**src/rtl/sm_pkg.sv**
```systemverilog
// Shared definitions for the serial sign-magnitude adder: default width,
// FSM state encoding and sign/magnitude field helpers.
package sm_pkg;

  // Default total operand width (sign bit plus magnitude).
  localparam int SM_WIDTH_DEF = 8;

  // Widest operand the field helpers accept; callers zero-extend into it.
  localparam int SM_MAX_W = 64;

  typedef enum logic [1:0] {
    ST_IDLE = 2'd0,
    ST_CALC = 2'd1,
    ST_DONE = 2'd2
  } sm_state_t;

  // Sign field of an n-bit sign-magnitude value (MSB, 1 = negative).
  function automatic logic sm_sign(input logic [SM_MAX_W-1:0] v, input int n);
    logic [SM_MAX_W-1:0] sh;
    sh = v >> (n - 1);
    return sh[0];
  endfunction

  // Magnitude field of an n-bit sign-magnitude value (bits n-2:0).
  function automatic logic [SM_MAX_W-1:0] sm_mag(input logic [SM_MAX_W-1:0] v, input int n);
    logic [SM_MAX_W-1:0] mask;
    mask = (SM_MAX_W'(1) << (n - 1)) - SM_MAX_W'(1);
    return v & mask;
  endfunction

endpackage

```
**src/rtl/sm_serial_cell.sv**
```systemverilog
// One-bit full adder / full subtractor used as the bit-serial ALU.
// sub = 0: s = a + b + cin, cout = carry.
// sub = 1: s = a - b - cin, cout = borrow.
module sm_serial_cell (
  input  logic a,
  input  logic b,
  input  logic cin,
  input  logic sub,
  output logic s,
  output logic cout
);

  // Sum/difference bit is identical for both operations.
  assign s = a ^ b ^ cin;

  // Carry for add, borrow for subtract.
  assign cout = sub ? ((~a & b) | (~(a ^ b) & cin))
                    : ((a & b) | ((a ^ b) & cin));

endmodule

```
**src/rtl/serial_sm_adder.sv**
```systemverilog
// Bit-serial sign-magnitude adder. Operands are reordered at capture so the
// larger magnitude is always the minuend, then N-1 magnitude bits are
// processed LSB first through a single sm_serial_cell.
// Optional build macro: SM_ADDER_SAT_EN (saturate the magnitude on add
// overflow instead of truncating it).
module serial_sm_adder
  import sm_pkg::*;
#(
  parameter int N = SM_WIDTH_DEF
) (
  input  logic         in_clk,
  input  logic         in_rst_n,
  input  logic [N-1:0] in_a,
  input  logic [N-1:0] in_b,
  input  logic         in_valid,
  output logic         o_ready,
  output logic [N-1:0] o_out,
  output logic         o_carry,
  output logic         o_valid,
  input  logic         in_ready
);

  localparam int M  = N - 1;
  localparam int CW = $clog2(N);
  localparam logic [CW-1:0] LAST_BIT = CW'(N - 2);

  sm_state_t     state_reg;
  sm_state_t     state_next;
  logic          ready_reg;

  logic [M-1:0]  x_reg;
  logic [M-1:0]  y_reg;
  logic [M-1:0]  res_reg;
  logic [CW-1:0] cnt_reg;
  logic          cy_reg;
  logic          sub_reg;
  logic          sign_reg;
  logic [N-1:0]  out_reg;
  logic          carry_reg;

  logic          sign_a;
  logic          sign_b;
  logic [M-1:0]  mag_a;
  logic [M-1:0]  mag_b;
  logic          a_ge_b;
  logic          accept;
  logic          last_bit;

  logic          cell_s;
  logic          cell_cout;

  logic [M-1:0]  fin_mag;
  logic          fin_sign;
  logic          ovf;

  // Field extraction; a -0 operand simply has magnitude 0.
  assign sign_a = sm_sign(SM_MAX_W'(in_a), N);
  assign sign_b = sm_sign(SM_MAX_W'(in_b), N);
  assign mag_a  = M'(sm_mag(SM_MAX_W'(in_a), N));
  assign mag_b  = M'(sm_mag(SM_MAX_W'(in_b), N));
  assign a_ge_b = (mag_a >= mag_b);

  // ready_reg is only ever set while in IDLE, and it stays low for the
  // first cycle after reset release so no operand is taken before o_ready.
  assign accept   = (state_reg == ST_IDLE) && ready_reg && in_valid;
  assign last_bit = (cnt_reg == LAST_BIT);

  sm_serial_cell u_cell (
    .a    (x_reg[0]),
    .b    (y_reg[0]),
    .cin  (cy_reg),
    .sub  (sub_reg),
    .s    (cell_s),
    .cout (cell_cout)
  );

  // Next-state logic for IDLE -> CALC -> DONE -> IDLE.
  always_comb begin
    state_next = state_reg;
    case (state_reg)
      ST_IDLE: if (accept)   state_next = ST_CALC;
      ST_CALC: if (last_bit) state_next = ST_DONE;
      ST_DONE: if (in_ready) state_next = ST_IDLE;
      default: state_next = ST_IDLE;
    endcase
  end

  // State register and registered ready flag.
  always_ff @(posedge in_clk or negedge in_rst_n) begin
    if (!in_rst_n) begin
      state_reg <= ST_IDLE;
      ready_reg <= 1'b0;
    end else begin
      state_reg <= state_next;
      ready_reg <= (state_next == ST_IDLE);
    end
  end

  // Final result assembled from the last serial bit and the shift register.
  always_comb begin
    fin_mag  = {cell_s, res_reg[M-1:1]};
    ovf      = ~sub_reg & cell_cout;
`ifdef SM_ADDER_SAT_EN
    if (ovf) fin_mag = '1;
`endif
    fin_sign = sign_reg;
    if (!ovf && (fin_mag == '0)) fin_sign = 1'b0;
  end

  // Operand capture and one magnitude bit per CALC cycle, LSB first.
  always_ff @(posedge in_clk or negedge in_rst_n) begin
    if (!in_rst_n) begin
      x_reg    <= '0;
      y_reg    <= '0;
      res_reg  <= '0;
      cnt_reg  <= '0;
      cy_reg   <= 1'b0;
      sub_reg  <= 1'b0;
      sign_reg <= 1'b0;
    end else if (accept) begin
      x_reg    <= a_ge_b ? mag_a : mag_b;
      y_reg    <= a_ge_b ? mag_b : mag_a;
      res_reg  <= '0;
      cnt_reg  <= '0;
      cy_reg   <= 1'b0;
      sub_reg  <= sign_a ^ sign_b;
      sign_reg <= a_ge_b ? sign_a : sign_b;
    end else if (state_reg == ST_CALC) begin
      x_reg   <= x_reg >> 1;
      y_reg   <= y_reg >> 1;
      res_reg <= {cell_s, res_reg[M-1:1]};
      cy_reg  <= cell_cout;
      cnt_reg <= cnt_reg + 1'b1;
    end
  end

  // Output registers load only when an operation completes; they hold
  // their value through IDLE and the next CALC.
  always_ff @(posedge in_clk or negedge in_rst_n) begin
    if (!in_rst_n) begin
      out_reg   <= '0;
      carry_reg <= 1'b0;
    end else if ((state_reg == ST_CALC) && last_bit) begin
      out_reg   <= {fin_sign, fin_mag};
      carry_reg <= ovf;
    end
  end

  assign o_ready = ready_reg;
  assign o_valid = (state_reg == ST_DONE);
  assign o_out   = out_reg;
  assign o_carry = carry_reg;

endmodule
```
**config.mk**
```make
export PLATFORM = ihp-sg13g2
export DESIGN_NAME = serial_sm_adder
export DESIGN_NICKNAME = d
export VERILOG_FILES = /design/src/rtl/sm_pkg.sv /design/src/rtl/sm_serial_cell.sv /design/src/rtl/serial_sm_adder.sv
export SDC_FILE = /design/constraint.sdc
export NUM_CORES = 1
export LEC_CHECK = 0
export BUFFER_PORTS_ARGS = -buffer_cell sg13g2_buf_4
export CORE_MARGIN = 24
export CORE_UTILIZATION = 45
export DETAILED_ROUTE_END_ITERATION = 12
export GPL_TIMING_DRIVEN = 0
export MAX_ROUTING_LAYER = Metal4
export PLACE_DENSITY = 0.65
export SLEW_MARGIN = 0
export SYNTH_ARGS = -nofsm -noshare
export SYNTH_HDL_FRONTEND = slang
export SYNTH_SLANG_ARGS = --single-unit
export TNS_END_PERCENT = 10
```
**constraint.sdc**
```tcl
create_clock -name in_clk -period 1.1 [get_ports in_clk]
set_input_delay 0 -clock in_clk [delete_from_list [all_inputs] [get_ports in_clk]]
set_output_delay 0 -clock in_clk [all_outputs]
set_load 0.02 [all_outputs]
```
* Word level (Yosys, flattened, before mapping) *
Index checks and enable logic that the tools add are counted.

word-level totals
  flip-flop bits (word level) = 39
  bits in latches = 0
  bits in writable memories = 0
  memory bits (read-only) = 0
  input port bits = 20
  word-level logic and storage cells = 57
  memories kept = 0

cells by class
  $add $sub $neg = 1
  multipliers = 0
  div/mod/pow operators = 0
  order comparisons = 1
  equality and inequality tests = 3
  shifts and indexed selects = 0
  mux-type cells = 19
  bitwise logic cells = 13
  reductions and logical operators = 9

operators by type and width
  operator                                                                number
  7-bit two-way mux                                                       8
  7-bit >= comparator                                                     1
  7-bit logical NOT                                                       1
  2-bit two-way mux                                                       3
  3-bit two-way mux                                                       2
  2-bit case mux with 3 select lines                                      1
  1-bit bitwise AND                                                       5
  1-bit two-way mux                                                       5
  1-bit logical AND                                                       4
  2-bit logical NOT                                                       2
  3-bit by 1-bit adder with 3-bit output (second input constant)          1
  3-bit equality test (second input constant)                             1
  1-bit NOT                                                               3
  1-bit XOR                                                               3
  2-bit by 1-bit equality test with 1-bit output (second input constant)  1
  2-bit equality test (second input constant)                             1
  1-bit bitwise OR                                                        2
  2-bit nonzero test                                                      1
  1-bit logical NOT                                                       1

* Logic depth before layout (Yosys ltp) *
Gate-level depths: netlist of the first run.

  word-level depth = 9
  depth in mapped cells = 7

* By module *
Synthesis of the first run repeated with hierarchy kept, for this count alone.

unflattened totals
  cell total of the unflattened synthesis = 213
  area, all modules = 3,574.3 sq um

modules (own cells, without submodules)
  module           instances  cells each  area an instance (sq um)  sequential area each (sq um)
  serial_sm_adder  1          207         3,507.1                   1,861.6
  sm_serial_cell   1          6           67.1                      0.0

* Least setup slack after synthesis of the first run *
OpenSTA, ideal clock, no wires.

  kind = reg2reg
  start = reg ready_reg (netlist: o_ready)
  end = reg y_reg[0]
  library setup time = 0.120 ns
  arrival = 0.903 ns
  data required time = 0.980 ns
  path slack = 0.078 ns
  cell stages (with the launch flop) = 7
  clock period less this slack = 1.022 ns
  cell sequence = dfrbpq_1 > nand2_1 > nor3_1 > buf_1 > nand2_1 > mux2_1 > nand3_1

on the way
  word-level cells in the longest chain between the ends = 3
  elaborated cells on any way between the ends = 4
  those cells by class = mux (1); reduce/logical (3)

ends and longest elaborated chain
  what                                                     line                    RTL
  start, declared                                          serial_sm_adder.sv:29   logic ready_reg;
  start signal, assigned                                   serial_sm_adder.sv:95   ready_reg <= (state_next == ST_IDLE);
  1-bit logical AND * (2 in a row)                         serial_sm_adder.sv:65   assign accept = (state_reg == ST_IDLE) && ready_reg && in_valid;
  7-bit two-way mux or 2-bit nonzero test (tied branches)  n/a
  end signal, assigned                                     serial_sm_adder.sv:122  y_reg <= a_ge_b ? mag_b : mag_a;
  end signal, assigned                                     serial_sm_adder.sv:130  y_reg <= y_reg >> 1;
  end, declared                                            serial_sm_adder.sv:32   logic [M-1:0] y_reg;

Every way passes the cells marked *; elsewhere a longest branch is shown, timed or not.
A chain may end at the register's enable or synchronous reset.

* Final worst setup path of the first run *
  start = in in_b[6]
  end = reg y_reg[0]

on the way
  word-level cells in the longest chain between the ends = 3

ends and longest elaborated chain
  what                 line                    RTL
  start, declared      serial_sm_adder.sv:14   input logic [N-1:0] in_b,
  7-bit >= comparator  serial_sm_adder.sv:61   assign a_ge_b = (mag_a >= mag_b);
  7-bit two-way mux    serial_sm_adder.sv:122
  7-bit two-way mux    serial_sm_adder.sv:120  end else if (accept) begin

Every way passes these cells.

==> flow_metrics.py, run 1 <==
metrics = {
    "layout": {
        "nets": 297,
        "syn2layout_area_growth_pct": 22.0,
        "fill_cells": 443,
        "post-route-util": 0.568,
        "final_common_cell": "buf_4",
        "final_cell_mix": "buf_4 (45), dfrbpq_1 (36), nand2_1 (34)",
        "antenna_cells": 0,
        "drive_gt1_frac": 0.213,
        "largest_reg_flops": 8,
    },
    "clocking": {
        "clock_path_buffers": 2,
        "clock_latency_ns": 0.22,
        "numClockSinks": 38,
        "htreeDepth": 3,
        "path_clk_slew_ns": 0.04,
        "cts-buffers-inserted": 9,
        "cts_tree": "done",
        "clockRootBuffer": "buf_4",
    },
    "detailed_routing": {
        "vias_per_cell": 5.86,
        "routed_wl_um": 6550,
        "drc": 0,
        "vias": 1624,
        "drt_first_pass_iters": 4,
        "drtIter0Drc": 62,
        "wl_per_cell_um": 23.7,
        "detail-route-antenna-nets": 0,
    },
    "setup_path": {
        "end_kind": "flop",
        "crit_start": "in_b[6]",
        "start_kind": "input port",
        "r2r-start": "cnt_reg[0]",
        "critPathKind": "input port to flop",
        "cp.required_ns": 1.20,
        "cp_data_arrival_time_ns": 1.12,
        "crit_fanout": 8,
    },
    "power_and_ir_drop": {
        "irDropWorstVdd_mv": 9.62,
        "p_leak_uw": 0.233,
        "power_density_nw_per_um2": 1150,
    },
    "synth": {
        "synth_seq_area_share": 0.515,
        "synth_top_area_frac": 0.515,
        "post_synth_num_cell_types": 29,
        "ys_warn_count": 1,
        "syn_nets": 235,
        "avgSynthCellArea_um2": 16.8,
        "syn-cell-area_um2": 3610,
        "synthCells": 215,
        "synth.top_cells.by_area": "dfrbpq_1 (52%), mux2_1 (9.0%), nand3_1 (7.3%), nand2_1 (7.0%), o21ai_1 (5.3%)",
        "yosys.area.top_type": "dfrbpq_1",
        "yosys_register_bits": 38,
    },
    "outcome": {
        "status": "completed",
    },
    "place": {
        "hpwl_um": 5290,
        "place_congestion": 0.634,
        "port-buffer-count": 30,
        "place_ws_ns": -0.283,
    },
    "timing": {
        "period_minus_slack_ns": 1.02,
        "rsz0062_at_grt": "yes",
        "finalCritPeriodShare": 0.926,
        "relSlewSlack": 0.907,
        "drv_slew": 0,
        "hold-worst-slack_ns": 0.0126,
        "finalSetupViolations": 0,
        "skew_ns": 0.00330,
        "clock.fmax_mhz": 982,
        "worstMarginPinSlew_ns": 0.234,
        "hold_viol": 0,
        "drv_fanout": 0,
        "fin_ws_ns": 0.0815,
    },
    "hold_path": {
        "hold_path_startpoint": "in_a[6]",
        "min_path_type": "input port to flop",
    },
    "floorplanning": {
        "start_util": 0.465,
        "die-width_um": 138,
        "rows": 23,
        "io_pins": 31,
        "core_region_area_um2": 7760,
        "die_area_um2": 18900,
        "tap_cells": 0,
        "die_y_um": 138,
    },
    "global_routing": {
        "grt_pass1_vias": 1737,
        "antenna_found_initial": 0,
        "grt_first_pass_wirelength_um": 10600,
        "grt_overflow": 0,
        "grt_max_degree": 9,
        "grt_use_total": 0.0693,
    },
    "run": {
        "max_cap_violations": 0,
    },
}
-- synthesized netlist by cell type, drive strengths merged --
master  instances
buf            11
xnor2           2
nor2b           3
nand3          29
a21o            3
xor2            3
nor3            4
nor4            1
nand2          35
a21oi           8
dfrbpq         38
a221oi          2
nor2            9
nand4           1
inv            13
nand3b          1
or3             1
mux2           19
a22oi           3
or2             2
o21ai          21
and2            1
nand2b          5
-- metal layers --
layer   wire [um]  share of wire  vias to the layer above  track usage
Metal1          -              -                      894            -
Metal2       3680           0.56                      722        0.130
Metal3       2840           0.43                        8       0.0751
Metal4         31         0.0047                        0      0.00144
Metal5          0              0                        -            -
-- layout make-up --
class	count	area, um^2	share of cell area
Multi-Input combinational cell	153	1560	0.354
Sequential cell	38	1870	0.423
Clock inverter	2	10.9	0.00247
Inverter	13	72.6	0.0165
Timing Repair Buffer	51	637	0.145
Clock buffer	9	131	0.0296
Buffer	11	129	0.0292
-- logic make-up after synthesis --
family | count (synthesis) | synth area share
AOI/OAI and AO/OA | 37 | 0.100
DFF | 38 | 0.515
muxes | 19 | 0.0959
and+or+nand+nor | 92 | 0.213
buffers and inverters | 24 | 0.0553
xor gates and xnor gates | 5 | 0.0201
-- critical path: stages --
cell,delay (ns)
buf_4,0.07
nor2b_2,0.12
a221oi_1,0.06
and2_1,0.09
a221oi_1,0.21
buf_8,0.14
buf_1,0.19
mux2_1,0.21
nand3_1,0.04
-- path summary, 6_finish.rpt --
| kind | endpoint | slack [ns] | depth (start not counted) |
|---|---|---|---|
| min in group asynchronous | res_reg[6] | 0.11 | 2 |
| worst min register to register | x_reg[5] | 0.29 | 2 |
| worst max register to register | o_out[4] | 0.08 | 5 |
| worst max-delay path | y_reg[0] | 0.08 | 9 |
| worst min-delay path | x_reg[6] | 0.01 | 3 |
| max in group asynchronous | cnt_reg[0] | 0.67 | 3 |
-- power by group --
group	switching, uW	internal, uW	total [uW]
Clock	300	305	605
Sequential	256	2670	2930
Combinational	781	773	1550
Total	1340	3750	5090
-- timing repair --
item	4_1_cts	5_1_grt
hold buffers	3	0
setup buffers	1	2
endpoints found under the hold margin	3	0
setup endpoints to repair	18	23
resized for setup	4	9
pin swaps	1	2
-- metrics by stage --
step           cell area, um^2  std cells  total power [uW]   TNS, ns
4_1_cts                   4370        275              5100         0
3_5_place_dp              4160        260              4470     -2.62
5_1_grt                   4410        277              5400  -0.00423
6_report                  4410        277              5090         0
3_3_place_gp              4050        245              4370    -0.456
2_1_floorplan             3610        215              3860         0
(Power assumes the default switching activity.)
==> run 2, diff against run 1 <==
- SYNTH_HIERARCHICAL: not set -> 1
==> flow_metrics.py, run 2 <==
metrics = {
    "global_routing": {
        "grt_use_total": 0.0673,
        "grt_first_pass_wirelength_um": 10400,
        "antenna_found_initial": 0,
        "grt_overflow": 0,
        "grt_pass1_vias": 1717,
        "grt_max_degree": 9,
    },
    "timing": {
        "skew_ns": 0.00472,
        "clock.fmax_mhz": 986,
        "hold_viol": 0,
        "fin_ws_ns": 0.0853,
        "worstMarginPinSlew_ns": 0.235,
        "rsz0062_at_grt": "no",
        "finalSetupViolations": 0,
        "drv_slew": 0,
        "relSlewSlack": 0.906,
        "period_minus_slack_ns": 1.01,
        "finalSetupTns_ns": 0,
        "finalCritPeriodShare": 0.922,
        "drv_fanout": 0,
    },
    "clocking": {
        "htreeDepth": 3,
        "path_clk_slew_ns": 0.04,
        "clock_path_buffers": 2,
        "clock_latency_ns": 0.23,
        "cts-buffers-inserted": 9,
        "clockRootBuffer": "buf_4",
        "numClockSinks": 38,
        "cts_tree": "done",
    },
    "synth": {
        "yosys.area.top_type": "dfrbpq_1",
        "synth.area.mux_share": 0.0970,
        "synth_comb_area_leader": "simple AND/OR/NAND/NOR gates",
        "yosys_register_bits": 38,
        "yosys.area_share.simple": 0.214,
        "synthFlopType": "dfrbpq_1",
        "ys_warn_count": 4,
        "yosys-top-cells-count": "dfrbpq_1 (38), nand3_1 (32), nand2_1 (30)",
        "syn_nets": 233,
        "syn-cell-area_um2": 3570,
        "synth_top_area_frac": 0.521,
        "synthXorXnorAreaFrac": 0.0203,
        "post_synth_num_cell_types": 28,
        "synth_seq_area_share": 0.521,
        "avgSynthCellArea_um2": 16.8,
        "synth_compound_area_frac": 0.0878,
        "synthCells": 213,
        "yosysMostFrequentCell": "dfrbpq_1",
        "synth.top_cells.by_area": "dfrbpq_1 (52%), mux2_1 (9.1%), nand3_1 (8.1%), nand2_1 (6.1%), o21ai_1 (4.8%)",
    },
    "layout": {
        "drive_gt1_frac": 0.220,
        "final_area_um2": 4430,
        "antenna_cells": 0,
        "syn2layout_area_growth_pct": 24.1,
        "fill_cells": 417,
        "final_common_cell": "buf_4",
        "final_cell_mix": "buf_4 (46), dfrbpq_1 (35), nand3_1 (32)",
        "nets": 297,
        "largest_reg_flops": 8,
    },
    "detailed_routing": {
        "drc": 0,
        "detail-route-antenna-nets": 0,
        "routed_wl_um": 6410,
        "drtIter0Drc": 80,
        "vias_per_cell": 5.75,
        "wl_per_cell_um": 23.1,
        "drt_first_pass_iters": 4,
        "vias": 1594,
    },
    "place": {
        "place_ws_ns": -0.305,
        "port-buffer-count": 30,
        "place_area_um2": 4130,
        "hpwl_um": 5040,
        "place_congestion": 0.569,
    },
    "floorplanning": {
        "die_y_um": 137,
        "die-width_um": 137,
        "io_pins": 31,
        "core_region_area_um2": 7380,
        "rows": 22,
        "tap_cells": 0,
        "die_area_um2": 18800,
        "start_util": 0.484,
    },
    "setup_path": {
        "crit_fanout": 8,
        "cp.required_ns": 1.19,
        "cp_data_arrival_time_ns": 1.11,
        "start_kind": "flop",
        "end_kind": "flop",
        "worst_path_largest_cell_delay_ns": 0.22,
        "slowest_stage": "dfrbpq_2",
        "path_cells": "or3_1 > buf_4 > buf_4 > buf_1 > buf_8 > nand3_1 > o21ai_1",
        "critPathKind": "flop to flop",
        "path_delay_family": "buffers and inverters",
        "path_buf_inv": 4,
        "worst_path_most_repeated_cell": "buf_4",
    },
    "power_and_ir_drop": {
        "irDropWorstVdd_mv": 8.29,
        "internal-power_uw": 3770,
        "p_switching_uw": 1340,
        "pwr-share-comb": 0.309,
        "p_leak_uw": 0.209,
        "p_seq_frac": 0.570,
        "power_density_nw_per_um2": 1150,
        "p_sw_frac": 0.262,
        "clkPwrFrac": 0.120,
    },
    "outcome": {
        "status": "completed",
    },
    "hold_path": {
        "min_path_type": "input port to flop",
    },
    "run": {
        "max_cap_violations": 0,
    },
}
## run 2: cell types whose count changed after synthesis, moves of 2 or more
| cell | change |
|---|---|
| nor2_1 | +2 |
| inv_1 | +4 |
| nand3_1 | +3 |
| a21oi_1 | -2 |
| nand2_1 | -5 |
| o21ai_1 | -2 |
## run 2: timing repair
item	CTS	global route
endpoints found under the hold margin	4	0
gates resized for setup	7	12
endpoints found under the setup margin	25	28
hold buffers	5	0
setup buffers	1	1
pin swaps	1	2
## run 2: final timing paths
kind,endpoint,cells past startpoint,from,slack [ns]
max in group asynchronous,o_ready,4,in_rst_n,0.48
min in group asynchronous,res_reg[3],2,in_rst_n,0.09
max,res_reg[3],7,state_reg[1],0.09
min,x_reg[6],3,in_b[6],0.007
min reg2reg,x_reg[5],2,x_reg[5],0.29
max reg2reg,res_reg[3],7,state_reg[1],0.09
## run 2: cell families after synthesis
kind of cell,Yosys count
buf+inv,28
simple gates,91
mux,19
xor+xnor,5
compound gates,32
flops,38
## run 2: layout make-up
type | instances | area, um^2 | share of cell area
Buffer | 11 | 122 | 0.0274
Clock buffer | 9 | 131 | 0.0295
Clock inverter | 2 | 10.9 | 0.00245
Inverter | 17 | 94.3 | 0.0213
Multi-Input combinational cell | 147 | 1510 | 0.341
Sequential cell | 38 | 1870 | 0.421
Timing Repair Buffer | 53 | 697 | 0.157
## run 2: worst reg2reg max path: cells and delay by family, from the launching register on
kind	cells	stage delay, ns
buf+inv	4	0.44
flops	1	0.22
compound gates	1	0.05
simple gates	2	0.18
## run 2: power groups by stage
stage | logic (uW) | registers (uW) | clock network (uW)
global route | 1770 | 2960 | 679
finish | 1580 | 2910 | 614
CTS | 1560 | 2900 | 628
detailed placement | 1530 | 2930 | 0
global placement | 1440 | 2920 | 0
floorplan | 907 | 2940 | 0
## run 2: per-layer routing
layer,track usage,vias up,wire [um],share of wire
Metal3,0.0788,11,2770,0.43
Metal5,-,-,0,0
Metal1,-,882,-,-
Metal4,0,0,47,0.0073
Metal2,0.120,701,3590,0.56
## run 2: per-stage QoR
stage | std cells | power [uW] | hold slack [ns] | util
after floorplan | 213 | 3850 | 0.0968 | -
after global placement | 243 | 4360 | 0.189 | 0.543
after detailed placement | 259 | 4450 | 0.190 | 0.559
after CTS | 276 | 5100 | 0.00739 | 0.593
after global routing | 277 | 5410 | 0.0146 | 0.600
final | 277 | 5100 | 0.00678 | 0.600
==> run 3, diff against run 2 <==
- ABC_AREA: not set -> 1
- clock period: 1.1 -> 0.98 ns (I/O delays scaled with it)
==> flow_metrics.py, run 3 <==
metrics = {
    "synth": {
        "synth_top_area_frac": 0.510,
        "post_synth_num_cell_types": 21,
        "synthCells": 245,
        "yosys_register_bits": 38,
        "syn_nets": 265,
        "avgSynthCellArea_um2": 14.9,
        "yosys.area.top_type": "dfrbpq_1",
        "yosysMostFrequentCell": "dfrbpq_1",
        "synthFlopType": "dfrbpq_1",
        "yosys-top-cells-count": "dfrbpq_1 (38), nand2_1 (35), o21ai_1 (35)",
        "syn-cell-area_um2": 3650,
        "synth.top_cells.by_area": "dfrbpq_1 (51%), o21ai_1 (8.7%), nand2_1 (7.0%), nand3_1 (6.5%), nand2_2 (4.8%)",
        "ys_warn_count": 4,
        "synth_seq_area_share": 0.510,
    },
    "global_routing": {
        "antenna_found_initial": 0,
        "grt_overflow": 0,
        "grt_first_pass_wirelength_um": 11400,
        "grt_use_total": 0.0730,
        "grt_pass1_vias": 1907,
        "grt_max_degree": 9,
    },
    "place": {
        "port-buffer-count": 30,
        "hpwl_um": 5420,
        "place_ws_ns": -0.413,
        "place_congestion": 0.581,
    },
    "setup_path": {
        "start_kind": "flop",
        "r2r_cells": 11,
        "reg2reg_setup_slack_ns": 0.01,
        "cp_data_arrival_time_ns": 1.07,
        "cp.required_ns": 1.08,
        "critPathKind": "flop to flop",
        "end_kind": "flop",
        "crit_fanout": 8,
    },
    "timing": {
        "finalSetupViolations": 0,
        "period_minus_slack_ns": 0.970,
        "finalSetupTns_ns": 0,
        "rsz0062_at_grt": "yes",
        "worstMarginPinSlew_ns": 0.241,
        "relSlewSlack": 0.904,
        "drv_fanout": 0,
        "clock.fmax_mhz": 1030,
        "hold-worst-slack_ns": 0.0149,
        "hold_viol": 0,
        "drv_slew": 0,
        "skew_ns": 0.00355,
        "fin_ws_ns": 0.0103,
        "finalCritPeriodShare": 0.990,
    },
    "clocking": {
        "clock_latency_ns": 0.22,
        "cts_tree": "done",
        "numClockSinks": 38,
        "cts-buffers-inserted": 9,
        "htreeDepth": 3,
        "clock_path_buffers": 2,
        "path_clk_slew_ns": 0.04,
        "clockRootBuffer": "buf_4",
    },
    "layout": {
        "largest_reg_flops": 8,
        "regArea_um2": 1870,
        "drive_gt1_frac": 0.323,
        "antenna_cells": 0,
        "fill_cells": 408,
        "final_common_cell": "buf_4",
        "nets": 345,
        "syn2layout_area_growth_pct": 34.5,
        "multi_input_area_um2": 1560,
        "final_cell_mix": "buf_4 (44), o21ai_1 (35), dfrbpq_1 (34)",
    },
    "floorplanning": {
        "rows": 23,
        "die_y_um": 138,
        "die-width_um": 138,
        "core_region_area_um2": 7800,
        "die_area_um2": 19100,
        "start_util": 0.468,
        "tap_cells": 0,
        "io_pins": 31,
    },
    "detailed_routing": {
        "drtIter0Drc": 149,
        "wl_per_cell_um": 22.5,
        "drc": 0,
        "vias_per_cell": 5.58,
        "vias": 1815,
        "routed_wl_um": 7300,
        "detail-route-antenna-nets": 0,
        "drt_first_pass_iters": 4,
    },
    "power_and_ir_drop": {
        "power_density_nw_per_um2": 1370,
        "p_leak_uw": 0.218,
        "totalPowerFinal_uw": 6710,
        "irDropWorstVdd_mv": 13.6,
    },
    "hold_path": {
        "min_path_type": "input port to flop",
        "holdPathStages": 3,
    },
    "run": {
        "max_cap_violations": 0,
    },
    "outcome": {
        "status": "completed",
    },
}
## run 3: metrics by stage
stage | util | instances | cell area (um^2)
after floorplan | - | 245 | 3650
after global placement | 0.524 | 275 | 4090
after detailed placement | 0.538 | 291 | 4200
after CTS | 0.597 | 317 | 4660
after global routing | 0.629 | 325 | 4910
final | 0.629 | 325 | 4910
## run 3: cell type report
| type | count | share of cell area |
|---|---|---|
| clock inverter | 2 | 0.00222 |
| sequential | 38 | 0.381 |
| inverter | 32 | 0.0451 |
| buffer | 10 | 0.0388 |
| clock buffer | 9 | 0.0266 |
| timing repair buffer | 69 | 0.189 |
| multi-input combinational | 165 | 0.317 |
## run 3: where the power goes
group	total, uW	switching, uW	internal, uW
sequential	3400	292	3110
clock	674	332	342
combinational	2640	1290	1350
## run 3: worst max-delay path: stages (launching register included)
cell and delay [ns]:
dfrbpq_1 0.18, inv_2 0.04, nand4_1 0.11, buf_4 0.12, inv_8 0.03, nor2_2 0.04
buf_8 0.08, inv_8 0.03, buf_16 0.06, buf_16 0.07, nor2_2 0.03, a21oi_2 0.05
## run 3: final timing paths
path	from	endpoint
worst max-delay path	state_reg[0]	x_reg[5]
worst min-delay path	in_b[6]	x_reg[6]
worst max register to register	state_reg[0]	x_reg[5]
worst min register to register	cnt_reg[2]	cnt_reg[2]
max in group asynchronous	in_rst_n	o_carry
min in group asynchronous	in_rst_n	res_reg[1]
## run 3: logic make-up (layout without fill, tap and decap cells)
group / Yosys count / count (layout) / share of synthesized area
mux: 2 / 2 / 0.00994
flops: 38 / 38 / 0.510
compound gates: 52 / 52 / 0.131
xor+xnor: 5 / 5 / 0.0199
buf+inv: 42 / 122 / 0.0830
simple gates: 106 / 106 / 0.247
## run 3: timing repair
action                                 in CTS  in global routing
setup endpoints to repair                  33                 33
endpoints found under the hold margin       4                  1
resized for setup                          30                 29
pin swaps                                   4                  8
setup buffers                              11                  8
hold buffers                                4                  1
gates cloned                                0                  0
## run 3: routing by layer
layer,track usage,part of all wire,vias up,wire length [um]
Metal2,0.133,0.56,806,4120
Metal4,0.000239,0.015,0,110
Metal1,-,-,989,-
Metal5,-,0,-,0
Metal3,0.0825,0.42,20,3070
